This run uses the ASAP7 PDK with modified .lib files. The gates' delay, capacitance and power values were changed, so the results differ from those of the original ASAP7. The other PDK files (.lef, .gds, wire RC) are unchanged.

--- config.mk ---
export PLATFORM = asap7
export DESIGN_NAME = execute_stage_mc
export DESIGN_NICKNAME = d
export VERILOG_FILES = /design/src/rtl/exec_pkg.sv /design/src/rtl/exec_mul_unit.sv /design/src/rtl/execute_stage_mc.sv
export SDC_FILE = /design/constraint.sdc
export NUM_CORES = 1
export LEC_CHECK = 0
export ABC_AREA = 1
export BUFFER_PORTS_ARGS = -buffer_cell BUFx2_ASAP7_75t_R
export CORE_MARGIN = 1
export CORE_UTILIZATION = 61
export CORNER = TC
export CTS_CLUSTER_DIAMETER = 8
export DETAILED_ROUTE_END_ITERATION = 8
export GPL_TIMING_DRIVEN = 0
export PLACE_DENSITY = 0.82
export SLEW_MARGIN = 5
export SYNTH_ARGS = -nofsm -noshare
export SYNTH_HDL_FRONTEND = slang
export SYNTH_HIERARCHICAL = 1
export SYNTH_MINIMUM_KEEP_SIZE = 0
export SYNTH_SLANG_ARGS = --single-unit
export TC_NLDM_LIB_FILES = /design/modified/asap7sc7p5t_AO_RVT_TT_nldm_211120.lib /design/modified/asap7sc7p5t_INVBUF_RVT_TT_nldm_220122.lib /design/modified/asap7sc7p5t_OA_RVT_TT_nldm_211120.lib /design/modified/asap7sc7p5t_SIMPLE_RVT_TT_nldm_211120.lib /design/modified/asap7sc7p5t_SEQ_RVT_TT_nldm_220123.lib
--- constraint.sdc ---
# times in ps, capacitances in fF
create_clock -name clk -period 980 [get_ports clk]
set_clock_uncertainty 20 [all_clocks]
set_input_delay 49 -clock clk [delete_from_list [all_inputs] [get_ports clk]]
set_output_delay 49 -clock clk [all_outputs]
set_load 1 [all_outputs]
--- src/rtl/exec_pkg.sv ---
// Shared types, default widths and the branch-condition helper for the
// multi-cycle execute stage.
package exec_pkg;

  localparam int DATA_W_DEF  = 19;
  localparam int PC_W_DEF    = 15;
  localparam int REG_AW_DEF  = 5;
  localparam int MUL_LAT_DEF = 3;

  typedef enum logic [2:0] {
    ALU_ADD = 3'b000,
    ALU_SUB = 3'b001,
    ALU_AND = 3'b010,
    ALU_OR  = 3'b011,
    ALU_XOR = 3'b100,
    ALU_SHL = 3'b101,
    ALU_SHR = 3'b110,
    ALU_MUL = 3'b111
  } alu_op_e;

  typedef enum logic [1:0] {
    BR_NONE = 2'b00,
    BR_GE   = 2'b01,
    BR_LT   = 2'b10,
    BR_EQ   = 2'b11
  } branch_e;

  typedef enum logic [1:0] {
    FWD_RF   = 2'b00,
    FWD_W    = 2'b01,
    FWD_M    = 2'b10,
    FWD_RSVD = 2'b11
  } fwd_sel_e;

  typedef enum logic {
    MS_IDLE = 1'b0,
    MS_MUL  = 1'b1
  } mul_state_e;

  typedef struct packed {
    logic valid;
    logic reg_write;
    logic mem_write;
    logic result_src;
    logic cant_byte;
  } exmem_t;

  // Signed compares use N^V so GE/LT stay correct across overflow.
  function automatic logic branch_cond(input logic [1:0] br, input logic z,
                                       input logic n, input logic v, input logic jump);
    logic c;
    case (branch_e'(br))
      BR_EQ:   c = z;
      BR_GE:   c = ~(n ^ v);
      BR_LT:   c = n ^ v;
      BR_NONE: c = 1'b0;
      default: c = 1'b0;
    endcase
    return c | jump;
  endfunction

endpackage

--- src/rtl/exec_mul_unit.sv ---
// Multi-cycle multiplier: captures operands on issue, counts down the latency
// and presents the low product bits on the completing cycle.
module exec_mul_unit
  import exec_pkg::*;
#(
  parameter int DATA_W  = DATA_W_DEF,
  parameter int MUL_LAT = MUL_LAT_DEF
) (
  input  logic              clk,
  input  logic              rst_n,
  input  logic              start_i,
  input  logic              abort_i,
  input  logic              hold_i,
  input  logic [DATA_W-1:0] a_i,
  input  logic [DATA_W-1:0] b_i,
  output logic              busy_o,
  output logic              done_o,
  output logic [DATA_W-1:0] product_o
);

  localparam int              CNT_W    = $clog2(MUL_LAT + 1);
  localparam logic [CNT_W-1:0] CNT_LOAD = CNT_W'(MUL_LAT - 1);
  localparam logic [CNT_W-1:0] CNT_ONE  = CNT_W'(1);
  localparam logic [CNT_W-1:0] CNT_TWO  = CNT_W'(2);

  mul_state_e        state_q;
  logic [CNT_W-1:0]  cnt_q;
  logic              last_q;
  logic [DATA_W-1:0] a_q;
  logic [DATA_W-1:0] b_q;
  logic              issue_s;

  assign issue_s = (state_q == MS_IDLE) && start_i;

  // last_q flags the completing cycle so busy/done need no counter compare.
  always_ff @(posedge clk or negedge rst_n) begin
    if (!rst_n) begin
      state_q <= MS_IDLE;
      cnt_q   <= '0;
      last_q  <= 1'b0;
      a_q     <= '0;
      b_q     <= '0;
    end else begin
      case (state_q)
        MS_IDLE: begin
          if (issue_s) begin
            state_q <= MS_MUL;
            cnt_q   <= CNT_LOAD;
            last_q  <= (CNT_LOAD == CNT_ONE);
            a_q     <= a_i;
            b_q     <= b_i;
          end else begin
            state_q <= MS_IDLE;
          end
        end
        MS_MUL: begin
          if (abort_i || (last_q && !hold_i)) begin
            state_q <= MS_IDLE;
            cnt_q   <= '0;
            last_q  <= 1'b0;
          end else if (hold_i) begin
            state_q <= MS_MUL;
          end else begin
            cnt_q  <= cnt_q - CNT_ONE;
            last_q <= (cnt_q == CNT_TWO);
          end
        end
        default: begin
          state_q <= MS_IDLE;
          cnt_q   <= '0;
          last_q  <= 1'b0;
        end
      endcase
    end
  end

  assign busy_o    = issue_s || ((state_q == MS_MUL) && (!last_q || hold_i));
  assign done_o    = (state_q == MS_MUL) && last_q;
  assign product_o = a_q * b_q;

endmodule

--- src/rtl/execute_stage_mc.sv ---
// Execute stage: operand forwarding, ALU, registered flags, branch resolution
// and the EX/MEM pipeline register. Multi-cycle multiplies run in exec_mul_unit.
module execute_stage_mc
  import exec_pkg::*;
#(
  parameter int DATA_W  = DATA_W_DEF,
  parameter int PC_W    = PC_W_DEF,
  parameter int REG_AW  = REG_AW_DEF,
  parameter int MUL_LAT = MUL_LAT_DEF
) (
  input  logic              clk,
  input  logic              reset,
  input  logic              ValidE,
  input  logic              RegWriteE,
  input  logic              MemWriteE,
  input  logic              ResultSrcE,
  input  logic              JumpE,
  input  logic              ALUSrcE,
  input  logic              SetFlagsE,
  input  logic              Cant_ByteE,
  input  logic [1:0]        BranchE,
  input  logic [2:0]        ALUControlE,
  input  logic [DATA_W-1:0] RD1E,
  input  logic [DATA_W-1:0] RD2E,
  input  logic [DATA_W-1:0] ImmExtE,
  input  logic [PC_W-1:0]   PCE,
  input  logic [REG_AW-1:0] RDE,
  input  logic [1:0]        ForwardA_E,
  input  logic [1:0]        ForwardB_E,
  input  logic [DATA_W-1:0] ResultW,
  input  logic              FlushE,
  input  logic              HoldM,
  output logic              StallE,
  output logic              PCSrcE,
  output logic [PC_W-1:0]   PCTargetE,
  output logic              RegWriteM,
  output logic              MemWriteM,
  output logic              ResultSrcM,
  output logic              Cant_ByteM,
  output logic              ValidM,
  output logic [REG_AW-1:0] RDM,
  output logic [DATA_W-1:0] WriteDataM,
  output logic [DATA_W-1:0] ALUResultM
);

  localparam int   SH_W   = $clog2(DATA_W);
  localparam int   MSB    = DATA_W - 1;
  localparam logic MUL_MC = (MUL_LAT > 1);

  logic [DATA_W-1:0] src_a_s, src_b_fwd_s, src_b_s;
  logic [DATA_W-1:0] sum_s, diff_s, mul_direct_s, mul_product_s, alu_res_s;
  logic [SH_W-1:0]   shamt_s;
  logic              shift_big_s, alu_v_s;
  logic              mul_start_s, mul_busy_s, mul_done_s, flag_en_s;
  logic [2:0]        flags_d, flags_q;
  exmem_t            ctrl_d, ctrl_q;
  logic [REG_AW-1:0] rd_d, rd_q;
  logic [DATA_W-1:0] wd_d, wd_q, res_d, res_q;

  // Operand forwarding; the reserved select falls back to the register file.
  always_comb begin
    src_a_s = RD1E;
    case (fwd_sel_e'(ForwardA_E))
      FWD_W:   src_a_s = ResultW;
      FWD_M:   src_a_s = res_q;
      default: src_a_s = RD1E;
    endcase
    src_b_fwd_s = RD2E;
    case (fwd_sel_e'(ForwardB_E))
      FWD_W:   src_b_fwd_s = ResultW;
      FWD_M:   src_b_fwd_s = res_q;
      default: src_b_fwd_s = RD2E;
    endcase
  end

  assign src_b_s      = ALUSrcE ? ImmExtE : src_b_fwd_s;
  assign sum_s        = src_a_s + src_b_s;
  assign diff_s       = src_a_s - src_b_s;
  assign mul_direct_s = src_a_s * src_b_s;
  assign shamt_s      = src_b_s[SH_W-1:0];
  assign shift_big_s  = (32'(shamt_s) >= 32'(DATA_W));

  assign mul_start_s = ValidE && (alu_op_e'(ALUControlE) == ALU_MUL) && !FlushE && !HoldM && MUL_MC;

  exec_mul_unit #(
    .DATA_W  (DATA_W),
    .MUL_LAT (MUL_LAT)
  ) u_mul (
    .clk       (clk),
    .rst_n     (reset),
    .start_i   (mul_start_s),
    .abort_i   (FlushE),
    .hold_i    (HoldM),
    .a_i       (src_a_s),
    .b_i       (src_b_s),
    .busy_o    (mul_busy_s),
    .done_o    (mul_done_s),
    .product_o (mul_product_s)
  );

  assign StallE = mul_busy_s;

  // ALU result and signed overflow (overflow only meaningful for add/sub).
  always_comb begin
    alu_res_s = '0;
    alu_v_s   = 1'b0;
    case (alu_op_e'(ALUControlE))
      ALU_ADD: begin
        alu_res_s = sum_s;
        alu_v_s   = (src_a_s[MSB] == src_b_s[MSB]) && (sum_s[MSB] != src_a_s[MSB]);
      end
      ALU_SUB: begin
        alu_res_s = diff_s;
        alu_v_s   = (src_a_s[MSB] != src_b_s[MSB]) && (diff_s[MSB] != src_a_s[MSB]);
      end
      ALU_AND: alu_res_s = src_a_s & src_b_s;
      ALU_OR:  alu_res_s = src_a_s | src_b_s;
      ALU_XOR: alu_res_s = src_a_s ^ src_b_s;
      ALU_SHL: alu_res_s = shift_big_s ? '0 : (src_a_s << shamt_s);
      ALU_SHR: alu_res_s = shift_big_s ? '0 : (src_a_s >> shamt_s);
      ALU_MUL: alu_res_s = mul_done_s ? mul_product_s : mul_direct_s;
      default: alu_res_s = '0;
    endcase
  end

  assign flag_en_s = ValidE && SetFlagsE && !FlushE && !StallE && !HoldM;

  // Flag next-state: {Z, N, V}.
  always_comb begin
    if (flag_en_s) begin
      flags_d = {(alu_res_s == '0), alu_res_s[MSB], alu_v_s};
    end else begin
      flags_d = flags_q;
    end
  end

  // Flag register.
  always_ff @(posedge clk or negedge reset) begin
    if (!reset) begin
      flags_q <= 3'b000;
    end else begin
      flags_q <= flags_d;
    end
  end

  assign PCSrcE    = ValidE && !FlushE && !StallE &&
                     branch_cond(BranchE, flags_q[2], flags_q[1], flags_q[0], JumpE);
  assign PCTargetE = PCE + ImmExtE[PC_W-1:0];

  // EX/MEM next-state: hold beats bubble beats load.
  always_comb begin
    ctrl_d = ctrl_q;
    rd_d   = rd_q;
    wd_d   = wd_q;
    res_d  = res_q;
    if (HoldM) begin
      ctrl_d = ctrl_q;
    end else if (FlushE || StallE || !ValidE) begin
      ctrl_d = '0;
      rd_d   = '0;
      wd_d   = '0;
      res_d  = '0;
    end else begin
      ctrl_d = '{valid: 1'b1, reg_write: RegWriteE, mem_write: MemWriteE,
                 result_src: ResultSrcE, cant_byte: Cant_ByteE};
      rd_d   = RDE;
      wd_d   = src_b_fwd_s;
      res_d  = alu_res_s;
    end
  end

  // EX/MEM pipeline register.
  always_ff @(posedge clk or negedge reset) begin
    if (!reset) begin
      ctrl_q <= '0;
      rd_q   <= '0;
      wd_q   <= '0;
      res_q  <= '0;
    end else begin
      ctrl_q <= ctrl_d;
      rd_q   <= rd_d;
      wd_q   <= wd_d;
      res_q  <= res_d;
    end
  end

  assign ValidM     = ctrl_q.valid;
  assign RegWriteM  = ctrl_q.reg_write;
  assign MemWriteM  = ctrl_q.mem_write;
  assign ResultSrcM = ctrl_q.result_src;
  assign Cant_ByteM = ctrl_q.cant_byte;
  assign RDM        = rd_q;
  assign WriteDataM = wd_q;
  assign ALUResultM = res_q;

endmodule

--- asap7_excerpts/config.mk ---
# From asap7/config.mk (excerpt)
# The design's config.mk overrides what is set with ?=.
export DONT_USE_CELLS          = *x1p*_ASAP7* *xp*_ASAP7*
export DONT_USE_CELLS          += SDF* ICG*
export PLACE_DENSITY ?= 0.60
export MIN_ROUTING_LAYER       ?= M2
export MIN_CLK_ROUTING_LAYER   ?= M4
export MAX_ROUTING_LAYER       ?= M7
--- asap7_excerpts/tech.lef ---
# From asap7/lef/asap7_tech_1x_201209.lef (excerpt)
LAYER M2
  TYPE ROUTING ;
  DIRECTION HORIZONTAL ;
  WIDTH 0.018 ;
  PITCH 0.045 0.036 ;
END M2
LAYER M3
  TYPE ROUTING ;
  DIRECTION VERTICAL ;
  PITCH 0.036 ;
  WIDTH 0.018 ;
END M3
LAYER M4
  TYPE ROUTING ;
  DIRECTION HORIZONTAL ;
  PITCH 0.048 ;
  WIDTH 0.024 ;
END M4
LAYER M5
  TYPE ROUTING ;
  DIRECTION VERTICAL ;
  PITCH 0.048 ;
  WIDTH 0.024 ;
END M5
LAYER M6
  TYPE ROUTING ;
  DIRECTION HORIZONTAL ;
  PITCH 0.064 ;
  WIDTH 0.032 ;
END M6
LAYER M7
  TYPE ROUTING ;
  DIRECTION VERTICAL ;
  PITCH 0.064 ;
  WIDTH 0.032 ;
  TYPE ROUTING ;
  DIRECTION VERTICAL ;
END M7
# From asap7/lef/asap7sc7p5t_28_R_1x_220121a.lef (excerpt)
SITE asap7sc7p5t
  CLASS CORE ;
  SIZE 0.054 BY 0.270 ;
END asap7sc7p5t
--- asap7_excerpts/setRC.tcl ---
# From asap7/setRC.tcl (excerpt)
# kohm/um and fF/um, for estimates until the routed wires are extracted.
set_layer_rc -layer M2 -resistance 4.62311E-02 -capacitance 1.84542E-01
set_layer_rc -layer M3 -resistance 3.63251E-02 -capacitance 1.53955E-01
set_layer_rc -layer M4 -resistance 2.03083E-02 -capacitance 1.89434E-01
set_layer_rc -layer M5 -resistance 1.93005E-02 -capacitance 1.71593E-01
set_layer_rc -layer M6 -resistance 1.18619E-02 -capacitance 1.76146E-01
set_layer_rc -layer M7 -resistance 1.25311E-02 -capacitance 1.47030E-01
set_wire_rc -signal -resistance 3.23151E-02 -capacitance 1.73323E-01
set_wire_rc -clock -resistance 5.13971E-02 -capacitance 1.44549E-01
--- asap7_excerpts/modified/cells.lib ---
/* Modified .lib (not the original ASAP7 values) */
/* An excerpt, not the whole library; the values are the modified ones that the flow read. Cells:
   for some kinds of gate, the type with the most total area after synthesis of the first run. Some
   cells of the worst setup path after synthesis of the first run are included. Some of that path's
   arcs have their delay table, with only the index points near the path's slews and loads. Where
   several tables fit an arc's edges, the slowest sets its delay; tables that set no delay on this
   path are left out. The other tables are samples, cut to their first index points. Units and
   nominal conditions, the same in each file, are given once. Other cells, attributes and tables are
   omitted. */
/* /design/modified/asap7sc7p5t_AO_RVT_TT_nldm_211120.lib (modified) */
library (asap7sc7p5t_AO_RVT_TT_nldm_211120) {
  delay_model : table_lookup;
  capacitive_load_unit (1,ff);
  leakage_power_unit : "1pW";
  time_unit : "1ps";
  voltage_unit : "1V";
  nom_voltage : 0.7;
  lu_table_template (delay_template_7x7_x1) {
    variable_1 : input_net_transition;
    variable_2 : total_output_net_capacitance;
  }
  cell (AOI21x1_ASAP7_75t_R) {
    area : 0.11664;
    leakage_power () {
      value : 138.385;
    }
    pin (Y) {
      direction : output;
      function : "(!A1 * !B) + (!A2 * !B)";
      max_capacitance : 23.04;
      timing () {
        related_pin : "A2";
        timing_sense : negative_unate;
        timing_type : combinational;
        cell_rise (delay_template_7x7_x1) {
          index_1 ("5, 10, 20");
          index_2 ("2.88, 5.76");
          values ( \
            "14.0131, 22.3845", \
            "15.0725, 23.4593", \
            "17.1129, 25.496" \
          );
        }
      }
    }
    pin (A1) {
      direction : input;
      capacitance : 1.20152;
      rise_capacitance : 1.18674;
      fall_capacitance : 1.20152;
    }
    pin (A2) {
      direction : input;
      capacitance : 1.04035;
      rise_capacitance : 1.04035;
      fall_capacitance : 1.03946;
    }
    pin (B) {
      direction : input;
      capacitance : 1.22512;
      rise_capacitance : 1.22512;
      fall_capacitance : 1.22299;
    }
  }
}
/* /design/modified/asap7sc7p5t_INVBUF_RVT_TT_nldm_220122.lib (modified) */
library (asap7sc7p5t_INVBUF_RVT_TT_nldm_211120) {
  lu_table_template (delay_template_7x7_x1) {
    variable_1 : input_net_transition;
    variable_2 : total_output_net_capacitance;
  }
  cell (BUFx2_ASAP7_75t_R) {
    area : 0.0729;
    leakage_power () {
      value : 98.2267;
    }
    pin (Y) {
      direction : output;
      function : "A";
      max_capacitance : 92.16;
    }
    pin (A) {
      direction : input;
      capacitance : 0.657163;
      rise_capacitance : 0.657163;
      fall_capacitance : 0.657103;
    }
  }
  cell (BUFx3_ASAP7_75t_R) {
    area : 0.08748;
    pin (Y) {
      direction : output;
      function : "A";
      max_capacitance : 92.16;
      timing () {
        related_pin : "A";
        timing_sense : positive_unate;
        timing_type : combinational;
        cell_rise (delay_template_7x7_x1) {
          index_1 ("20, 40");
          index_2 ("5.76, 11.52");
          values ( \
            "16.4462, 21.2043", \
            "19.721, 24.5391" \
          );
        }
      }
    }
    pin (A) {
      direction : input;
      capacitance : 0.774396;
      rise_capacitance : 0.774396;
      fall_capacitance : 0.774366;
    }
  }
  cell (INVx11_ASAP7_75t_R) {
    area : 0.18954;
    pin (Y) {
      direction : output;
      function : "!A";
      max_capacitance : 368.64;
      timing () {
        related_pin : "A";
        timing_sense : negative_unate;
        timing_type : combinational;
        cell_rise (delay_template_7x7_x1) {
          index_1 ("5, 10, 20");
          index_2 ("11.52, 23.04");
          values ( \
            "8.13528, 12.281", \
            "9.82065, 13.9192", \
            "12.8625, 17.4246" \
          );
        }
      }
    }
    pin (A) {
      direction : input;
      capacitance : 8.61265;
      rise_capacitance : 8.61265;
      fall_capacitance : 8.60288;
    }
  }
  cell (INVx1_ASAP7_75t_R) {
    area : 0.04374;
    leakage_power () {
      value : 42.4618;
    }
    pin (Y) {
      direction : output;
      function : "!A";
      max_capacitance : 46.08;
    }
    pin (A) {
      direction : input;
      capacitance : 0.843102;
      rise_capacitance : 0.843102;
      fall_capacitance : 0.84272;
    }
  }
}
/* /design/modified/asap7sc7p5t_OA_RVT_TT_nldm_211120.lib (modified) */
library (asap7sc7p5t_OA_RVT_TT_nldm_211120) {
  lu_table_template (delay_template_7x7_x1) {
    variable_1 : input_net_transition;
    variable_2 : total_output_net_capacitance;
  }
  cell (OAI21x1_ASAP7_75t_R) {
    area : 0.11664;
    leakage_power () {
      value : 100.861;
    }
    pin (Y) {
      direction : output;
      function : "(!A1 * !A2) + (!B)";
      max_capacitance : 46.08;
      timing () {
        related_pin : "B";
        timing_sense : negative_unate;
        timing_type : combinational;
        when : "(!A1 * A2)";
        cell_fall (delay_template_7x7_x1) {
          index_1 ("10, 20, 40");
          index_2 ("0.72, 1.44, 2.88");
          values ( \
            "6.28186, 7.6048, 10.3052", \
            "7.94752, 9.60403, 12.3987", \
            "10.2262, 12.4438, 16.04" \
          );
        }
      }
    }
    pin (A1) {
      direction : input;
      capacitance : 1.69085;
      rise_capacitance : 1.69085;
      fall_capacitance : 1.66752;
    }
    pin (A2) {
      direction : input;
      capacitance : 1.4478;
      rise_capacitance : 1.4478;
      fall_capacitance : 1.44768;
    }
    pin (B) {
      direction : input;
      capacitance : 1.90105;
      rise_capacitance : 1.8978;
      fall_capacitance : 1.90105;
    }
  }
}
/* /design/modified/asap7sc7p5t_SIMPLE_RVT_TT_nldm_211120.lib (modified) */
library (asap7sc7p5t_SIMPLE_RVT_TT_nldm_211120) {
  lu_table_template (delay_template_7x7_x1) {
    variable_1 : input_net_transition;
    variable_2 : total_output_net_capacitance;
  }
  power_lut_template (power_template_7x7_x1) {
    variable_1 : input_transition_time;
    variable_2 : total_output_net_capacitance;
  }
  cell (AND2x2_ASAP7_75t_R) {
    area : 0.08748;
    leakage_power () {
      value : 130.314;
    }
    pin (Y) {
      direction : output;
      function : "(A * B)";
      max_capacitance : 92.16;
      timing () {
        related_pin : "B";
        timing_sense : positive_unate;
        timing_type : combinational;
        cell_rise (delay_template_7x7_x1) {
          index_1 ("20, 40, 80");
          index_2 ("1.44, 2.88, 5.76");
          values ( \
            "24.331, 27.9456, 34.2976", \
            "29.4775, 33.1804, 39.6055", \
            "36.2846, 40.0278, 46.5021" \
          );
        }
      }
    }
    pin (A) {
      direction : input;
      capacitance : 0.691156;
      rise_capacitance : 0.691156;
      fall_capacitance : 0.672247;
    }
    pin (B) {
      direction : input;
      capacitance : 0.75264;
      rise_capacitance : 0.752216;
      fall_capacitance : 0.75264;
    }
  }
  cell (FAx1_ASAP7_75t_R) {
    area : 0.20412;
    leakage_power () {
      value : 127.313;
    }
    pin (CON) {
      direction : output;
      function : "(!A * !B) + (!A * !CI) + (!B * !CI)";
      max_capacitance : 46.08;
      timing () {
        related_pin : "A";
        timing_sense : negative_unate;
        timing_type : combinational;
        cell_rise (delay_template_7x7_x1) {
          index_1 ("5, 10, 20");
          index_2 ("0.72, 1.44, 2.88");
          values ( \
            "11.269, 14.5747, 21.15", \
            "12.2077, 15.5449, 22.1122", \
            "13.8873, 17.2204, 23.8138" \
          );
        }
      }
      internal_power () {
        related_pin : "CI";
        when : "(!A * B)";
        rise_power (power_template_7x7_x1) {
          index_1 ("5, 10, 20");
          index_2 ("0.72, 1.44");
          values ( \
            "0.225405, 0.22628", \
            "0.223811, 0.224581", \
            "0.218946, 0.221282" \
          );
        }
      }
    }
    pin (SN) {
      direction : output;
      function : "(A * B * !CI) + (A * !B * CI) + (!A * B * CI) + (!A * !B * !CI)";
      max_capacitance : 46.08;
    }
    pin (A) {
      direction : input;
      capacitance : 1.99139;
      rise_capacitance : 1.98739;
      fall_capacitance : 1.99139;
    }
    pin (B) {
      direction : input;
      capacitance : 2.17641;
      rise_capacitance : 2.17549;
      fall_capacitance : 2.17641;
    }
    pin (CI) {
      direction : input;
      capacitance : 1.62896;
      rise_capacitance : 1.62661;
      fall_capacitance : 1.62896;
    }
  }
  cell (NAND2x1_ASAP7_75t_R) {
    area : 0.08748;
    leakage_power () {
      value : 47.4425;
    }
    pin (Y) {
      direction : output;
      function : "(!A) + (!B)";
      max_capacitance : 46.08;
    }
    pin (A) {
      direction : input;
      capacitance : 1.0595;
      rise_capacitance : 1.0595;
      fall_capacitance : 1.02075;
    }
    pin (B) {
      direction : input;
      capacitance : 1.05965;
      rise_capacitance : 1.05806;
      fall_capacitance : 1.05965;
    }
  }
  cell (NAND3x1_ASAP7_75t_R) {
    area : 0.16038;
    pin (Y) {
      direction : output;
      function : "(!A) + (!B) + (!C)";
      max_capacitance : 46.08;
      timing () {
        related_pin : "B";
        timing_sense : negative_unate;
        timing_type : combinational;
        cell_fall (delay_template_7x7_x1) {
          index_1 ("5, 10, 20, 40");
          index_2 ("1.44, 2.88");
          values ( \
            "6.92525, 9.59389", \
            "7.84001, 10.5187", \
            "9.30191, 12.157", \
            "11.4233, 14.7672" \
          );
        }
      }
    }
    pin (A) {
      direction : input;
      capacitance : 1.38413;
      rise_capacitance : 1.38296;
      fall_capacitance : 1.38413;
    }
    pin (B) {
      direction : input;
      capacitance : 1.34855;
      rise_capacitance : 1.34855;
      fall_capacitance : 1.29167;
    }
    pin (C) {
      direction : input;
      capacitance : 1.29256;
      rise_capacitance : 1.29256;
      fall_capacitance : 1.23031;
    }
  }
  cell (NOR2x1_ASAP7_75t_R) {
    area : 0.08748;
    leakage_power () {
      value : 54.9821;
    }
    pin (Y) {
      direction : output;
      function : "(!A * !B)";
      max_capacitance : 46.08;
      internal_power () {
        related_pin : "B";
        rise_power (power_template_7x7_x1) {
          index_1 ("5, 10");
          index_2 ("0.72, 1.44");
          values ( \
            "0.296505, 0.302316", \
            "0.287105, 0.296046" \
          );
        }
      }
    }
    pin (A) {
      direction : input;
      capacitance : 1.24169;
      rise_capacitance : 1.19504;
      fall_capacitance : 1.24169;
    }
    pin (B) {
      direction : input;
      capacitance : 1.2613;
      rise_capacitance : 1.2613;
      fall_capacitance : 1.25824;
    }
  }
  cell (NOR3x1_ASAP7_75t_R) {
    area : 0.16038;
    pin (Y) {
      direction : output;
      function : "(!A * !B * !C)";
      max_capacitance : 46.08;
      timing () {
        related_pin : "C";
        timing_sense : negative_unate;
        timing_type : combinational;
        cell_rise (delay_template_7x7_x1) {
          index_1 ("5, 10, 20, 40");
          index_2 ("0.72, 1.44");
          values ( \
            "6.73798, 8.35531", \
            "7.55311, 9.18327", \
            "8.84604, 10.5326", \
            "10.5521, 12.4598" \
          );
        }
      }
    }
    pin (A) {
      direction : input;
      capacitance : 1.63164;
      rise_capacitance : 1.63164;
      fall_capacitance : 1.62782;
    }
    pin (B) {
      direction : input;
      capacitance : 1.58498;
      rise_capacitance : 1.52144;
      fall_capacitance : 1.58498;
    }
    pin (C) {
      direction : input;
      capacitance : 1.53165;
      rise_capacitance : 1.4614;
      fall_capacitance : 1.53165;
    }
  }
  cell (OR3x1_ASAP7_75t_R) {
    area : 0.08748;
    leakage_power () {
      value : 71.1263;
    }
    pin (Y) {
      direction : output;
      function : "(A) + (B) + (C)";
      max_capacitance : 46.08;
      timing () {
        related_pin : "A";
        timing_sense : positive_unate;
        timing_type : combinational;
        cell_rise (delay_template_7x7_x1) {
          index_1 ("5, 10, 20");
          index_2 ("0.72, 1.44, 2.88");
          values ( \
            "7.58368, 9.32805, 12.643", \
            "8.53883, 10.2799, 13.6001", \
            "10.1776, 11.9229, 15.2467" \
          );
        }
      }
    }
    pin (A) {
      direction : input;
      capacitance : 0.857688;
      rise_capacitance : 0.857688;
      fall_capacitance : 0.854647;
    }
    pin (B) {
      direction : input;
      capacitance : 0.80194;
      rise_capacitance : 0.785527;
      fall_capacitance : 0.80194;
    }
    pin (C) {
      direction : input;
      capacitance : 0.802355;
      rise_capacitance : 0.784411;
      fall_capacitance : 0.802355;
    }
  }
  cell (TIEHIx1_ASAP7_75t_R) {
    area : 0.04374;
    leakage_power () {
      value : 0.587478;
    }
    pin (H) {
      direction : output;
      function : "1";
    }
  }
  cell (XOR2x2_ASAP7_75t_R) {
    area : 0.16038;
    leakage_power () {
      value : 165.114;
    }
    pin (Y) {
      direction : output;
      function : "(A * !B) + (!A * B)";
      max_capacitance : 92.16;
      timing () {
        related_pin : "A";
        timing_sense : negative_unate;
        timing_type : combinational;
        when : "B";
        cell_rise (delay_template_7x7_x1) {
          index_1 ("5, 10, 20");
          index_2 ("1.44, 2.88");
          values ( \
            "33.1314, 37.0574", \
            "34.812, 38.7311", \
            "38.1657, 42.043" \
          );
        }
      }
    }
    pin (A) {
      direction : input;
      capacitance : 1.39967;
      rise_capacitance : 1.2755;
      fall_capacitance : 1.39967;
    }
    pin (B) {
      direction : input;
      capacitance : 1.47749;
      rise_capacitance : 1.47749;
      fall_capacitance : 1.46579;
    }
  }
}
/* /design/modified/asap7sc7p5t_SEQ_RVT_TT_nldm_220123.lib (modified) */
library (asap7sc7p5t_SEQ_RVT_TT_nldm_220123) {
  lu_table_template (delay_template_7x7) {
    variable_1 : input_net_transition;
    variable_2 : total_output_net_capacitance;
  }
  power_lut_template (passive_power_template_7x1) {
    variable_1 : input_transition_time;
  }
  cell (DFFASRHQNx1_ASAP7_75t_R) {
    area : 0.37908;
    leakage_power () {
      value : 184.675;
    }
    pin (QN) {
      direction : output;
      function : "IQN";
      max_capacitance : 46.08;
      timing () {
        related_pin : "CLK";
        timing_sense : non_unate;
        timing_type : rising_edge;
        cell_rise (delay_template_7x7) {
          index_1 ("5, 10");
          index_2 ("0.72, 1.44, 2.88");
          values ( \
            "52.8246, 58.1668, 66.9516", \
            "54.601, 59.9415, 68.7323" \
          );
        }
      }
    }
    pin (CLK) {
      direction : input;
      capacitance : 0.481415;
      rise_capacitance : 0.481415;
      fall_capacitance : 0.47954;
      internal_power () {
        when : "(!D * !RESETN * !SETN * !QN)";
        rise_power (passive_power_template_7x1) {
          index_1 ("5, 10, 20");
          values ( \
            "0.37649, 0.372392, 0.365511" \
          );
        }
      }
    }
    pin (D) {
      direction : input;
      capacitance : 0.584146;
      rise_capacitance : 0.584146;
      fall_capacitance : 0.581105;
    }
    pin (RESETN) {
      direction : input;
      capacitance : 0.769382;
      rise_capacitance : 0.769382;
      fall_capacitance : 0.766817;
    }
    pin (SETN) {
      direction : input;
      capacitance : 1.12263;
      rise_capacitance : 1.12033;
      fall_capacitance : 1.12263;
    }
    ff (IQN,IQNN) {
      clear : "!SETN";
      clocked_on : "CLK";
      next_state : "!D";
      preset : "!RESETN";
    }
  }
}
The following results are with the modified .lib, not the original.
Word-level counts from Yosys, hierarchy flattened
Cells that the tools add are included.
{ "totals": {"regBits": 93, "in_bits": 117, "output_inout_bits": 65, "elab_cells": 106} }
{ "op_classes": {"add_sub_neg": 4, "multipliers": 2, "order_cmp": 1, "eq_ne": 21, "shift": 2, "mux": 24, "n_bitwise": 7, "n_reduce_logical": 31} }
{ "op_table": {"columns": ["cell", "n"], "rows": [
  ["19-bit one-hot mux with 8 select lines", 1],
  ["19-bit 2-to-1 mux", 6],
  ["19-bit one-hot mux with 2 select lines", 2],
  ["19-bit by 19-bit multiplier with 19-bit output", 2],
  ["19-bit adder", 1],
  ["19-bit AND", 1],
  ["19-bit logical NOT", 1],
  ["19-bit bitwise OR", 1],
  ["19-bit by 5-bit left shift with 19-bit output", 1],
  ["19-bit by 5-bit right shift with 19-bit output", 1],
  ["19-bit subtractor", 1],
  ["19-bit XOR", 1],
  ["1-bit logical AND", 16],
  ["15-bit adder", 1],
  ["3-bit == test (second input constant)", 4],
  ["2-bit == test (second input constant)", 5],
  ["5-bit 2-to-1 mux", 2],
  ["2-bit by 1-bit == test with 1-bit output (second input constant)", 3],
  ["3-bit by 2-bit == test with 1-bit output (second input constant)", 2],
  ["2-bit 2-to-1 mux", 3],
  ["1-bit one-hot mux with 2 select lines", 3],
  ["5-bit greater-or-equal comparator (second input constant)", 1],
  ["1-bit logical NOT", 5],
  ["1-bit logical OR", 5],
  ["other kinds (15)", 23]
]} }

Depth between registers and ports, before layout
Gate-level depths: netlist of the first run.
{ "logic_depth": {"ltp_word": 9, "mapped_depth": 41, "depth_no_buf": 37} }

Modules after synthesis
The synthesis of the first run kept the hierarchy.
{ "modules_own_cells": {"columns": ["mod", "instances", "cells_each", "area_per_inst_um2", "seq_area_each_um2"], "rows": [
  ["execute_stage_mc", 1, 2203, 235.569, 19.333],
  ["exec_mul_unit", 1, 1054, 120.358, 15.921]
]} }

Worst setup path before layout of the first run
OpenSTA, ideal clock, no wires.
{ "synth_path": {"path_type": "input -> register", "start": "input ForwardB_E[1]", "end": "register flags_q[2]", "setup_time_ps": 19.3, "arrival_ps": 753.2, "t_required_ps": 940.7, "setup_slack_ps": 187.4, "path_stages": 39, "n_path_buf": 4, "path_cell_list": "BUFx12f INVx11 NOR2x2 NOR2x2 BUFx3 AND2x2 NOR2x1 AOI21x1 BUFx2 BUFx2 NAND2x1 XOR2x2 XOR2x2 XOR2x2 FAx1 XOR2x2 INVx1 NOR3x1 [3 not listed] INVx1 FAx1 XOR2x2 OA21x2 AO21x1 AOI221x1 OAI21x1 NOR2x1 OAI21x1 AOI21x1 NAND3x1 NOR3x1 NAND2x1 NOR2x1 NAND3x1 NOR3x1 NAND2x1 OAI21x1"} }
{ "synth_between": {"elab_chain_len": 7, "elab_cells_between_ends": 18, "cone_classes": "add/sub (2); mul (1); order compare (1); eq/ne (2); shift (2); mux (6); bitwise (3); reduce/logical (1)"} }
{ "synth_rtl": {"columns": ["item", "line_no", "source"], "rows": [
  ["from (decl)", "execute_stage_mc.sv:29", "input logic [1:0] ForwardB_E,"],
  ["2-bit == test or 2-bit by 1-bit == test with 1-bit output (tied branches)", "execute_stage_mc.sv:69", "case (fwd_sel_e'(ForwardB_E))"],
  ["19-bit one-hot mux with 2 select lines *", "execute_stage_mc.sv:69", null],
  ["19-bit 2-to-1 mux *", "execute_stage_mc.sv:76", "assign src_b_s = ALUSrcE ? ImmExtE : src_b_fwd_s;"],
  ["via src_b_s[2]", "execute_stage_mc.sv:50", "logic [DATA_W-1:0] src_a_s, src_b_fwd_s, src_b_s;"],
  ["19-bit by 19-bit multiplier with 19-bit output (tied with other cells)", "execute_stage_mc.sv:79", "assign mul_direct_s = src_a_s * src_b_s;"],
  ["19-bit 2-to-1 mux, on equally long branches", "execute_stage_mc.sv:121, execute_stage_mc.sv:119, execute_stage_mc.sv:120", null],
  ["19-bit one-hot mux with 8 select lines *", "execute_stage_mc.sv:107", "case (alu_op_e'(ALUControlE))"],
  ["19-bit logical NOT *", "execute_stage_mc.sv:131", "flags_d = {(alu_res_s == '0), alu_res_s[MSB], alu_v_s};"],
  ["to (signal assigned)", "execute_stage_mc.sv:142", "flags_q <= flags_d;"],
  ["to (decl)", "execute_stage_mc.sv:55", "logic [2:0] flags_d, flags_q;"]
]} }
Mark *: on every way through the listed nets, which the timed path passes. The rest lies on a longest branch.
A chain may end at the register's enable or synchronous reset.

Final worst setup path of the first run
{ "layout_path": {"start": "register res_q[2], in the netlist ALUResultM[2]", "end": "register flags_q[2]"} }
{ "layout_between": {"elab_chain_len": 6, "elab_cells_between_ends": 17, "cone_classes": "add/sub (2); mul (1); order compare (1); shift (2); mux (7); bitwise (3); reduce/logical (1)"} }
{ "layout_rtl": {"columns": ["item", "line_no", "source"], "rows": [
  ["from (decl)", "execute_stage_mc.sv:58", "logic [DATA_W-1:0] wd_d, wd_q, res_d, res_q;"],
  ["from (signal assigned)", "execute_stage_mc.sv:183", "res_q <= res_d;"],
  ["19-bit one-hot mux with 2 select lines *", "execute_stage_mc.sv:69", null],
  ["19-bit 2-to-1 mux *", "execute_stage_mc.sv:76", null],
  ["via src_b_s[2]", "execute_stage_mc.sv:50", null],
  ["19-bit by 19-bit multiplier with 19-bit output (tied with other cells)", "execute_stage_mc.sv:79", null],
  ["19-bit 2-to-1 mux, on equally long branches", "execute_stage_mc.sv:121, execute_stage_mc.sv:119, execute_stage_mc.sv:120", null],
  ["19-bit one-hot mux with 8 select lines *", "execute_stage_mc.sv:107", null],
  ["19-bit logical NOT *", "execute_stage_mc.sv:131", null]
]} }
Marks and branches as above.

Cells and area after synthesis of the first run, for the excerpt's cell types
{ "synth_cells_by_type": {"columns": ["cell", "n", "area_um2"], "rows": [
  ["NOR2x1", 722, 63.161],
  ["FAx1", 242, 49.397],
  ["DFFASRHQNx1", 93, 35.254],
  ["INVx1", 586, 25.632],
  ["NAND2x1", 267, 23.357],
  ["XOR2x2", 134, 21.491],
  ["AOI21x1", 135, 15.746],
  ["NOR3x1", 88, 14.113],
  ["OAI21x1", 110, 12.830],
  ["BUFx2", 109, 7.946],
  ["AND2x2", 79, 6.911],
  ["NAND3x1", 30, 4.811],
  ["OR3x1", 36, 3.149],
  ["BUFx3", 27, 2.362],
  ["INVx11", 1, 0.190],
  ["TIEHIx1", 2, 0.087],
  ["types not in the excerpt (36)", 596, 69.488],
  ["all cells", 3257, 355.927]
]} }

Slew, load and delay along the worst setup path after synthesis of the first run
OpenSTA, ideal clock, no wires.
{ "synth_path_start": {"path_type": "input -> register", "input_arrival_ps": 49.0} }
{ "synth_arcs": {"columns": ["cell", "pins", "edge_in_out", "input_slew_ps", "fanout", "load_fF", "cell_delay_ps", "t_out_ps"], "rows": [
  ["BUFx12f", "A->Y", "fall->fall", 0.0, 5, 15.74, 11.1, 60.1],
  ["INVx11", "A->Y", "fall->rise", 9.1, 7, 12.38, 9.8, 69.9],
  ["NOR2x2", "B->Y", "rise->fall", 12.7, 3, 7.17, 11.1, 81.0],
  ["NOR2x2", "A->Y", "fall->rise", 16.6, 8, 7.68, 14.1, 95.1],
  ["BUFx3", "A->Y", "rise->rise", 21.3, 10, 9.84, 20.0, 115.1],
  ["AND2x2", "B->Y", "rise->rise", 20.0, 1, 1.20, 23.7, 138.8],
  ["NOR2x1", "A->Y", "rise->fall", 11.0, 3, 3.98, 12.2, 151.0],
  ["AOI21x1", "A2->Y", "fall->rise", 18.0, 5, 4.88, 22.5, 173.5],
  ["BUFx2", "A->Y", "rise->rise", 36.6, 10, 10.46, 27.8, 201.3],
  ["BUFx2", "A->Y", "rise->rise", 30.1, 11, 12.59, 29.3, 230.6],
  ["NAND2x1", "B->Y", "rise->fall", 35.7, 1, 1.40, 10.5, 241.1],
  ["XOR2x2", "A->Y", "fall->rise", 12.2, 2, 1.73, 36.3, 277.4],
  ["[15 not listed]", null, null, null, null, null, null, null],
  ["OAI21x1", "B->Y", "rise->fall", 26.1, 1, 1.24, 10.0, 660.2],
  ["NOR2x1", "A->Y", "fall->rise", 11.0, 1, 1.90, 9.0, 669.1],
  ["OAI21x1", "B->Y", "rise->fall", 12.6, 1, 1.22, 7.7, 676.8],
  ["AOI21x1", "B->Y", "fall->rise", 9.7, 2, 2.83, 15.1, 691.9],
  ["NAND3x1", "B->Y", "rise->fall", 23.6, 1, 1.53, 9.9, 701.8],
  ["NOR3x1", "C->Y", "fall->rise", 11.1, 1, 1.06, 8.5, 710.3],
  ["NAND2x1", "B->Y", "rise->fall", 11.2, 1, 1.26, 6.6, 716.9],
  ["NOR2x1", "B->Y", "fall->rise", 8.1, 1, 1.35, 6.6, 723.5],
  ["NAND3x1", "B->Y", "rise->fall", 9.2, 1, 1.58, 8.0, 731.4],
  ["NOR3x1", "B->Y", "fall->rise", 11.4, 1, 1.06, 8.1, 739.6],
  ["NAND2x1", "B->Y", "rise->fall", 10.0, 1, 1.45, 6.8, 746.4],
  ["OAI21x1", "A2->Y", "fall->rise", 8.5, 1, 0.58, 6.9, 753.2]
]} }
{ "synth_path_end": {"arrival_ps": 753.2, "t_required_ps": 940.7, "setup_slack_ps": 187.4} }

The following results are with the modified .lib, not the original.
==> results of run 1 <==
==> path summary, 6_finish.rpt <==
| check | from | endpoint | depth (start not counted) | slack, ps |
|---|---|---|---|---|
| max in group asynchronous | reset | ResultSrcM$_DFFE_PN0N_ | 5 | 874 |
| hold / removal | RDE[4] | RDM[4]$_DFFE_PN0N_ | 2 | 2 |
| setup / recovery | ALUResultM[2]$_DFFE_PN0N_ | flags_q[2]$_DFFE_PN0P_ | 35 | 114 |
| setup reg to reg | ALUResultM[2]$_DFFE_PN0N_ | flags_q[2]$_DFFE_PN0P_ | 35 | 114 |
| hold reg to reg | WriteDataM[7]$_DFFE_PN0N_ | WriteDataM[7]$_DFFE_PN0N_ | 1 | 37 |
| min in group asynchronous | reset | u_mul/state_q$_DFF_PN0_ | 4 | 8 |
==> registers in the layout, summed over array words and instances, names as in the netlist, 2 cells and up <==
| signal | flops |
|---|---|
| u_mul/cnt_q | 2 |
| WriteDataM | 19 |
| ALUResultM | 19 |
| u_mul/b_q | 19 |
| RDM | 5 |
| flags_q | 3 |
| u_mul/a_q | 19 |
==> cells by family (layout without fill, tap and decap cells) <==
group	after synthesis	in the layout	share of synthesized area
AO/OA/AOI/OAI	601	601	0.189
flip-flops	93	93	0.0990
buffers and inverters	779	979	0.116
other	2	93	0.000246
adder cells (fa/ha/maj)	251	251	0.142
AND/OR/NAND/NOR	1356	1356	0.374
XOR/XNOR	175	175	0.0793
==> placed cells by master (no fill, tap or decap), types with 79 or more instances in the layout <==
| master | instances |
|---|---|
| NOR2x1 | 722 |
| AND2x2 | 79 |
| XOR2x2 | 134 |
| BUFx2 | 291 |
| TIEHIx1 | 93 |
| AO21x1 | 139 |
| NAND2x1 | 267 |
| OAI21x1 | 110 |
| AOI21x1 | 135 |
| DFFASRHQNx1 | 93 |
| FAx1 | 242 |
| OA21x2 | 82 |
| INVx1 | 586 |
| NOR3x1 | 88 |
==> layer usage <==
metal,wire length (um),track usage
M2,2580,0.346
M3,4830,0.361
M4,1520,0.0554
M5,405,0.0364
M6,7,0
M7,0,0
==> metrics by stage <==
stage          utilization  setup WS [ps]  cell area [sq um]  hold WS, ps  cells
3_5_place_dp         0.653            118                378         37.6   3703
4_1_cts              0.658            125                381        0.253   3719
6_report             0.660            114                382         1.57   3726
3_3_place_gp         0.653            124                378         37.5   3703
2_1_floorplan            -            187                360         7.20   3348
5_1_grt              0.660           96.2                382       0.0246   3726
==> final cells by class <==
cell class,count,share of cell area
clock buffers,11,0.00573
multi-input cells,2383,0.731
flip-flops and latches,93,0.0923
clock inverters,5,0.00118
plain buffers,152,0.0341
inverters,627,0.0745
well taps,178,0.0136
tie cells,93,0.0107
repair buffers,184,0.0370
==> synthesized netlist by cell type, drive strengths merged <==
master,instances
NOR2,767
INV,627
NAND2,302
FA,242
BUF,152
XOR2,144
AO21,142
AOI21,135
OAI21,110
DFFASRHQN,93
NOR3,92
OA21,82
AND2,80
AO22,46
OR3,37
XNOR2,31
NAND3,30
OAI22,27
OR2,25
AND3,19
OA211,17
AO32,14
AO221,9
AOI22,9
MAJ,9
AOI211,4
AOI221,3
OA22,3
TIEHI,2
AND4,1
AND5,1
OR4,1
OR5,1
==> timing repair <==
action / in CTS / in global routing
hold buffers: 0 / 5
setup endpoints to repair: 0 / 0
hold endpoints to repair: 0 / 9
==> impl_results.md, run 1 <==
* Slowest CP cell: DFFASRHQNx1
* Synth cell types at 52
* Post-DR wirelength/cell at between 2 and 3 um
* Clock buffer depth at 2
* Max Clock Freq at ~1.2 GHz
* GR Overflow Total at 0
* Vias in the first global route at 25430
* CP max FO at 11
* H-tree levels at 3
* Synth area leader: NOR2x1
* Root Buffer: BUFx8
* Final Critical Period at 866 ps
* Die height at approximately 26 um
* Worst Path Arrival at 864 ps
* Placer Congestion at between 0.6 and 0.7
* DRT antenna net count at 0
* Area share of the largest cell type after synthesis at 0.177
* YS warnings at 33
* Width of the die at about 26 um
* PortBufs at 177
* Initial Util at 0.615
* Pre-antenna DRT Iters at 6
* Share of layout cells above drive strength 1 at 0.243
* Via density at approximately 7.5
* Final Cycle Share at 0.884
* Final WL at between 9 and 10 mm
* Clock insertion delay at the later pin of the skew report at 37 ps
* Buf/Inv on CP at 5
* Sum Neg Setup Slack at 0 ps
* Core area at between 500 and 600 sq um
* Post-CTS Setup Bufs at 0
* Sequential cell area at around 35 sq um
* Drt drc at 0
* Crit end category: flop
* Syn Inst Count at ~3300
* Nets at about 3900
* # fillers at roughly 3100
* Via Count at 28124
* Req. time, crit path at between 900 and 1000 ps
* Status: finished, final reports clean
* Clock slew at reported path FFs at ~13 ps
* Iter 0 DRT Violations at about 610
* Pins Over Slew Limit at 0
* Largest stage delay, worst path at 83 ps
* Tot GR Track Use at 0.165
* Clock sink count at 93
* First-pass GRT wire length at about 14 mm
* RSZ-0062 raised after global routing: no
* Post-Syn Area at roughly 360 sq um
* Final setup fails at 0
* Layout area overhead at 7.29%
* Ports at approximately 180
* Setup CP Type: flop to flop
* Final Hold Fails at 0
* Hold Crit Class: input pin to flop
* Largest net degree at the start of global routing at 94
* Synth top area cells: NOR2x1 18%, FAx1 14%, DFFASRHQNx1 9.9%
* Die area at ~680 sq um
* CP top delay family: XOR/XNOR gates
* Slew @ Worst Pin at between 150 and 200 ps
* CTS Buf Count at 9
* Max-Slew Margin vs Limit at 0.518
* Antenna fix cells at 0
* Mean Syn Cell Area at ~0.11 sq um
* Register area share after synthesis at 0.0990
* CTS resizes at 0
* Number of max-cap violations at 0
* CP most frequent cell: XOR2x2
* TritonCTS clock tree: built
* Area of the multi-input gates at 279 sq um
* FF+latch count, synth at between 90 and 100
* Hpwl dp at a little under 8 mm
* CP startpoint kind: flop
* Site Rows at about 90
Power of run 1 is not shown: default switching activity piles up to over one toggle a cycle in this logic, so the estimate is an artifact.
==> run 2, diff against run 1 <==
--- a/config.mk
+++ b/config.mk
@@ -8,12 +8,13 @@
 export ABC_AREA = 1
 export BUFFER_PORTS_ARGS = -buffer_cell BUFx2_ASAP7_75t_R
 export CORE_MARGIN = 1
-export CORE_UTILIZATION = 61
+export CORE_UTILIZATION = 40
 export CORNER = TC
 export CTS_CLUSTER_DIAMETER = 8
 export DETAILED_ROUTE_END_ITERATION = 8
 export GPL_TIMING_DRIVEN = 0
-export PLACE_DENSITY = 0.82
+export MAX_ROUTING_LAYER = M5
+export PLACE_DENSITY = 0.59
 export SLEW_MARGIN = 5
 export SYNTH_ARGS = -nofsm -noshare
 export SYNTH_HDL_FRONTEND = slang
The following results are with the modified .lib, not the original.
==> impl_results.md, run 2 (synthesis results as in run 1) <==
* Status: finished, final reports clean
* Clock sink count at 93 (unchanged)
* Most frequent cells in the layout: 722 x NOR2x1, 586 x INVx1, 291 x BUFx2
* Final setup fails at 0 (unchanged)
* Ports at 182 (unchanged)
* Critical path depth at 35 (unchanged)
* CTS resizes at 0 (unchanged)
* Req. time, crit path at 977 ps (about the same)
* Final Critical Period at 865 ps (-1.22 ps)
* GRT Max-Usage Layer: M2
* DRT antenna net count at 0 (unchanged)
* Via Count at 27575 (-2.0%)
* Reg2Reg Depth at 35 (unchanged)
* Die height at 31.8 um (+22%)
* Site Rows at 110 (+24%)
* Core area at 884 sq um (+53%)
* TritonCTS clock tree: built
* Pins Over Slew Limit at 0 (unchanged)
* CP top delay family: XOR/XNOR gates
* M3 Use GR at 0.262 (-0.0987)
* Hold Crit Class: input pin to flop
* Clock insertion delay at the later pin of the skew report at 37 ps (about the same)
* Die area at 0.00101 sq mm (+48%)
* Worst Path Arrival at 862 ps (about the same)
* RSZ-0062 raised after global routing: no
* Clock slew at reported path FFs at 12 ps (about the same)
* CTS Hold Bufs at 0 (unchanged)
* Root Buffer: BUFx8
* Drt drc at 0 (unchanged)
* GR Layer Usage M2 at 0.288 (-0.0577)
* Final Cycle Share at 0.883 (-0.00124)
* CP most frequent cell: XOR2x2
* Post-DR wirelength/cell at 2.73 um (+8.6%)
* First-pass GRT wire length at 15.1 mm (+8.4%)
* Max Clock Freq at 1.16 GHz (+0.14%)
* Finished Cell Area at 384 sq um (+0.65%)
* Commonest non-fill, non-tap cell in the layout: NOR2x1
* R2R Setup Slk at 115 ps (about the same)
* Crit end category: flop
* Iter 0 DRT Violations at 458 (-25%)
* GR Layer Usage M4 at 0.0302 (-0.0253)
* Initial Util at 0.403 (-0.212)
* Final WL at 10.4 mm (+12%)
* Setup CP Type: flop to flop
* PortBufs at 177 (unchanged)
* Final Hold Fails at 0 (unchanged)
* CP startpoint kind: flop
* Hpwl dp at 8.81 mm (+11%)
* CTS Buf Count at 9 (unchanged)
* Slowest CP cell: DFFASRHQNx1
* Share of layout cells above drive strength 1 at 0.243 (unchanged)
* Largest stage delay, worst path at 86 ps (+3 ps)
* Nets at 3902 (unchanged)
* Hold path depth at 2 (unchanged)
* Slew @ Worst Pin at 158 ps (+3.52 ps)
* GR Overflow Total at 0 (unchanged)
* Max-Slew Margin vs Limit at 0.507 (-0.0110)
* Width of the die at 31.8 um (+22%)
* CP max FO at 11 (unchanged)
* Clock buffer depth at 2 (unchanged)
* Tot GR Track Use at 0.161 (-0.00390)
* Buf/Inv on CP at 5 (unchanged)
* Final core occ at 0.435 (-0.225)
* Via density at 7.21 (-4.5%)
* Layout area overhead at 7.99%
* Placed Area at 381 sq um (+0.76%)
* Antenna fix cells at 0 (unchanged)
* H-tree levels at 3 (unchanged)
* Number of max-cap violations at 0 (unchanged)
* Largest net degree at the start of global routing at 94 (unchanged)
* Placer Congestion at 0.736 (+10%)
* Sum Neg Setup Slack at 0 ps (unchanged)
* Vias in the first global route at 24695 (-2.9%)
* Pre-antenna DRT Iters at 4 (-2)
* Post-CTS Setup Bufs at 0 (unchanged)
==> run 2: changes by cell type in the layout (fill, tap and decap cells not counted) <==
cell	change
BUFx6f	+2
INVx6	-1
BUFx16f	+1
INVx3	-2
INVx5	+1
INVx2	+1
BUFx24	-2
==> run 2: cell type report <==
cell class,instances,area [sq um]
fillers,5074,499
multi-input cells,2383,279
flip-flops and latches,93,35.3
inverters,627,28.4
repair buffers,184,14.0
plain buffers,152,13.0
well taps,276,8.05
tie cells,93,4.07
clock buffers,12,2.04
clock inverters,4,0.350
==> run 2: metal layers <==
metal	up-vias	routed length, um
M4	186	1070
M6	0	0
M1	9928	-
M3	1699	5280
M5	0	277
M2	15762	3790
M7	-	0
==> run 2: worst paths after layout <==
path | start | endpoint
max | ALUResultM[2]$_DFFE_PN0N_ | flags_q[2]$_DFFE_PN0P_
min | ResultSrcE | ResultSrcM$_DFFE_PN0N_
max reg2reg | ALUResultM[2]$_DFFE_PN0N_ | flags_q[2]$_DFFE_PN0P_
min reg2reg | WriteDataM[6]$_DFFE_PN0N_ | WriteDataM[6]$_DFFE_PN0N_
max in group asynchronous | reset | u_mul/b_q[3]$_DFFE_PN0P_
min in group asynchronous | reset | ALUResultM[0]$_DFFE_PN0N_
==> run 2: worst register-to-register path: cells and delay by family (launching register included) <==
kind	cells	stage delay (ps)
xor gates and xnor gates	6	228
DFF	1	86
and+or+nand+nor	12	125
adders and majority gates	3	91
buffers and inverters	5	142
AOI/OAI and AO/OA	9	155
==> run 2: per-stage QoR <==
stage / hold slack, ps / cells / setup slack [ps]
3_3_place_gp: 37.7 / 3801 / 112
5_1_grt: 0.103 / 3824 / 94.7
6_report: 2.89 / 3824 / 115
4_1_cts: 0.371 / 3817 / 123
2_1_floorplan: 7.20 / 3348 / 187
3_5_place_dp: 38.1 / 3801 / 112
Power of run 2 is left out for the same reason.
==> run 3, diff against run 2 <==
--- a/config.mk
+++ b/config.mk
@@ -15,6 +15,7 @@
 export GPL_TIMING_DRIVEN = 0
 export MAX_ROUTING_LAYER = M5
 export PLACE_DENSITY = 0.59
+export REMOVE_ABC_BUFFERS = 1
 export SLEW_MARGIN = 5
 export SYNTH_ARGS = -nofsm -noshare
 export SYNTH_HDL_FRONTEND = slang
The following results are with the modified .lib, not the original.
==> impl_results.md, run 3 (synthesis results as in run 1) <==
* Slowest CP cell: INVx1
* Vias in the first global route at 24430 (-1.1%)
* Sequential cell area at 35.3 sq um (unchanged)
* R2R Setup Slk at 65 ps (-50 ps)
* Final Cycle Share at 0.974 (+0.0909)
* WL M4 at 847 um (-21%)
* CP top delay family: simple AND/OR/NAND/NOR gates
* Via Count at 26918 (-2.4%)
* Placer Congestion at 0.715 (-2.8%)
* Reg2reg end: flags_q[2]$_DFFE_PN0P_
* WL M2 at 3.71 mm (-2.0%)
* Post-DR wirelength/cell at 2.59 um (-4.9%)
* Req. time, crit path at 978 ps (about the same)
* M3 wire len at 4.88 mm (-7.6%)
* Clock sink count at 93 (unchanged)
* Sum Neg Setup Slack at 0 ps (unchanged)
* H-tree levels at 3 (unchanged)
* CP most frequent cell: XOR2x2
* # fillers at 4867 (-4.1%)
* Most frequent cells in the layout: 722 x NOR2x1, 584 x INVx1, 267 x NAND2x1
* Worst Path Arrival at 952 ps (+89 ps)
* Commonest non-fill, non-tap cell in the layout: NOR2x1
* Antenna fix cells at 0 (unchanged)
* Max Clock Freq at 1.05 GHz (-9.3%)
* Pins Over Slew Limit at 0 (unchanged)
* Final Hold Fails at 0 (unchanged)
* Buf/Inv on CP at 5 (unchanged)
* Slew @ Worst Pin at 282 ps (+124 ps)
* Root Buffer: BUFx8
* Largest stage delay, worst path at 96 ps (+10 ps)
* Ports at 182 (unchanged)
* Finished Cell Area at 379 sq um (-1.5%)
* Reg-to-reg critical path startpoint: ALUResultM[3]$_DFFE_PN0N_
* Nets at 3790 (-2.9%)
* Site Rows at 110 (unchanged)
* Via density at 7.25 (+0.56%)
* Layout area overhead at 6.41%
* Die height at 31.8 um (unchanged)
* Crit end category: flop
* Post-CTS Setup Bufs at 0 (unchanged)
* PortBufs at 181 (+2.3%)
* Max-Slew Margin vs Limit at 0.120 (-0.388)
* DRT antenna net count at 0 (unchanged)
* CTS Buf Count at 9 (unchanged)
* CP max FO at 16 (+5)
* Smallest hold slack at 7.16 ps (+4.27 ps)
* Largest net degree at the start of global routing at 48 (-49%)
* Share of layout cells above drive strength 1 at 0.219 (-0.0241)
* Setup CP Type: input pin to flop
* Core area at 884 sq um (unchanged)
* Pre-antenna DRT Iters at 4 (unchanged)
* Final Critical Period at 954 ps (+89.1 ps)
* CTS resizes at 0 (unchanged)
* Width of the die at 31.8 um (unchanged)
* CTS Hold Bufs at 11 (+11)
* GR Overflow Total at 0 (unchanged)
* First-pass GRT wire length at 14.4 mm (-4.9%)
* TritonCTS clock tree: built
* Hold Crit Class: input pin to flop
* Number of max-cap violations at 0 (unchanged)
* Reg2Reg Depth at 33 (-5.7%)
* Clock slew at reported path FFs at 13 ps (about the same)
* Placed Area at 374 sq um (-1.9%)
* Initial Util at 0.403 (unchanged)
* Area of the multi-input gates at 279 sq um (unchanged)
* Iter 0 DRT Violations at 542 (+18%)
* CP startpoint kind: input pin
* RSZ-0062 raised after global routing: no
* Final setup fails at 0 (unchanged)
* Clock insertion delay at the later pin of the skew report at 38 ps (+2 ps)
* Die area at 0.00101 sq mm (unchanged)
* Tot GR Track Use at 0.150 (-0.0111)
* Status: finished, final reports clean
* Hpwl dp at 8.00 mm (-9.2%)
* Final WL at 9.62 mm (-7.7%)
* Clock buffer depth at 2 (unchanged)
* Min-Delay Endpoint: flags_q[2]$_DFFE_PN0P_
* Drt drc at 0 (unchanged)
* Hold path depth at 3 (+1)
* Hold_sp: SetFlagsE
[run 3: through the flow]
step | util | cells | setup slack [ps]
2_1_floorplan | - | 3196 | 123
3_3_place_gp | 0.417 | 3653 | -34.7
3_5_place_dp | 0.423 | 3678 | 8.81
4_1_cts | 0.427 | 3705 | 46.5
5_1_grt | 0.429 | 3712 | 3.50
6_report | 0.429 | 3712 | 25.8
[run 3: worst reg2reg max path, delay by kind of cell, from the launching register on]
| family | cells | stage delay [ps] |
|---|---|---|
| buf+inv | 4 | 197 |
| flops | 1 | 72 |
| xor+xnor | 6 | 233 |
| fa+ha+maj | 3 | 92 |
| simple gates | 12 | 144 |
| compound gates | 8 | 140 |
[run 3: cell type report]
class,count,area share
Multi-Input combinational cell,2383,0.737
Tap cell,276,0.0212
Clock inverter,2,0.000462
Clock buffer,14,0.00820
Sequential cell,93,0.0931
Tie cell,93,0.0107
Inverter,627,0.0751
Timing Repair Buffer,224,0.0542
[run 3: worst max-delay path by stage]
stage,from,endpoint,slack [ps],cells after the start
4_1_cts,ForwardA_E[1],flags_q[2]$_DFFE_PN0P_,47,36
6_report,ForwardA_E[1],flags_q[2]$_DFFE_PN0P_,26,36
3_3_place_gp,ALUSrcE,flags_q[2]$_DFFE_PN0P_,-35,32
5_1_grt,ForwardA_E[1],flags_q[2]$_DFFE_PN0P_,3,36
2_1_floorplan,ForwardB_E[1],flags_q[2]$_DFFE_PN0P_,123,35
3_5_place_dp,ForwardA_E[1],flags_q[2]$_DFFE_PN0P_,9,36
[run 3: layer usage]
metal / part of all wire / up-vias / GRT usage
M6: 0 / 0 / -
M1: - / 9707 / -
M3: 0.51 / 1515 / 0.244
M5: 0.019 / 0 / 0.0113
M7: 0 / - / -
M2: 0.39 / 15539 / 0.280
M4: 0.088 / 157 / 0.0203
Power of run 3 is left out for the same reason.
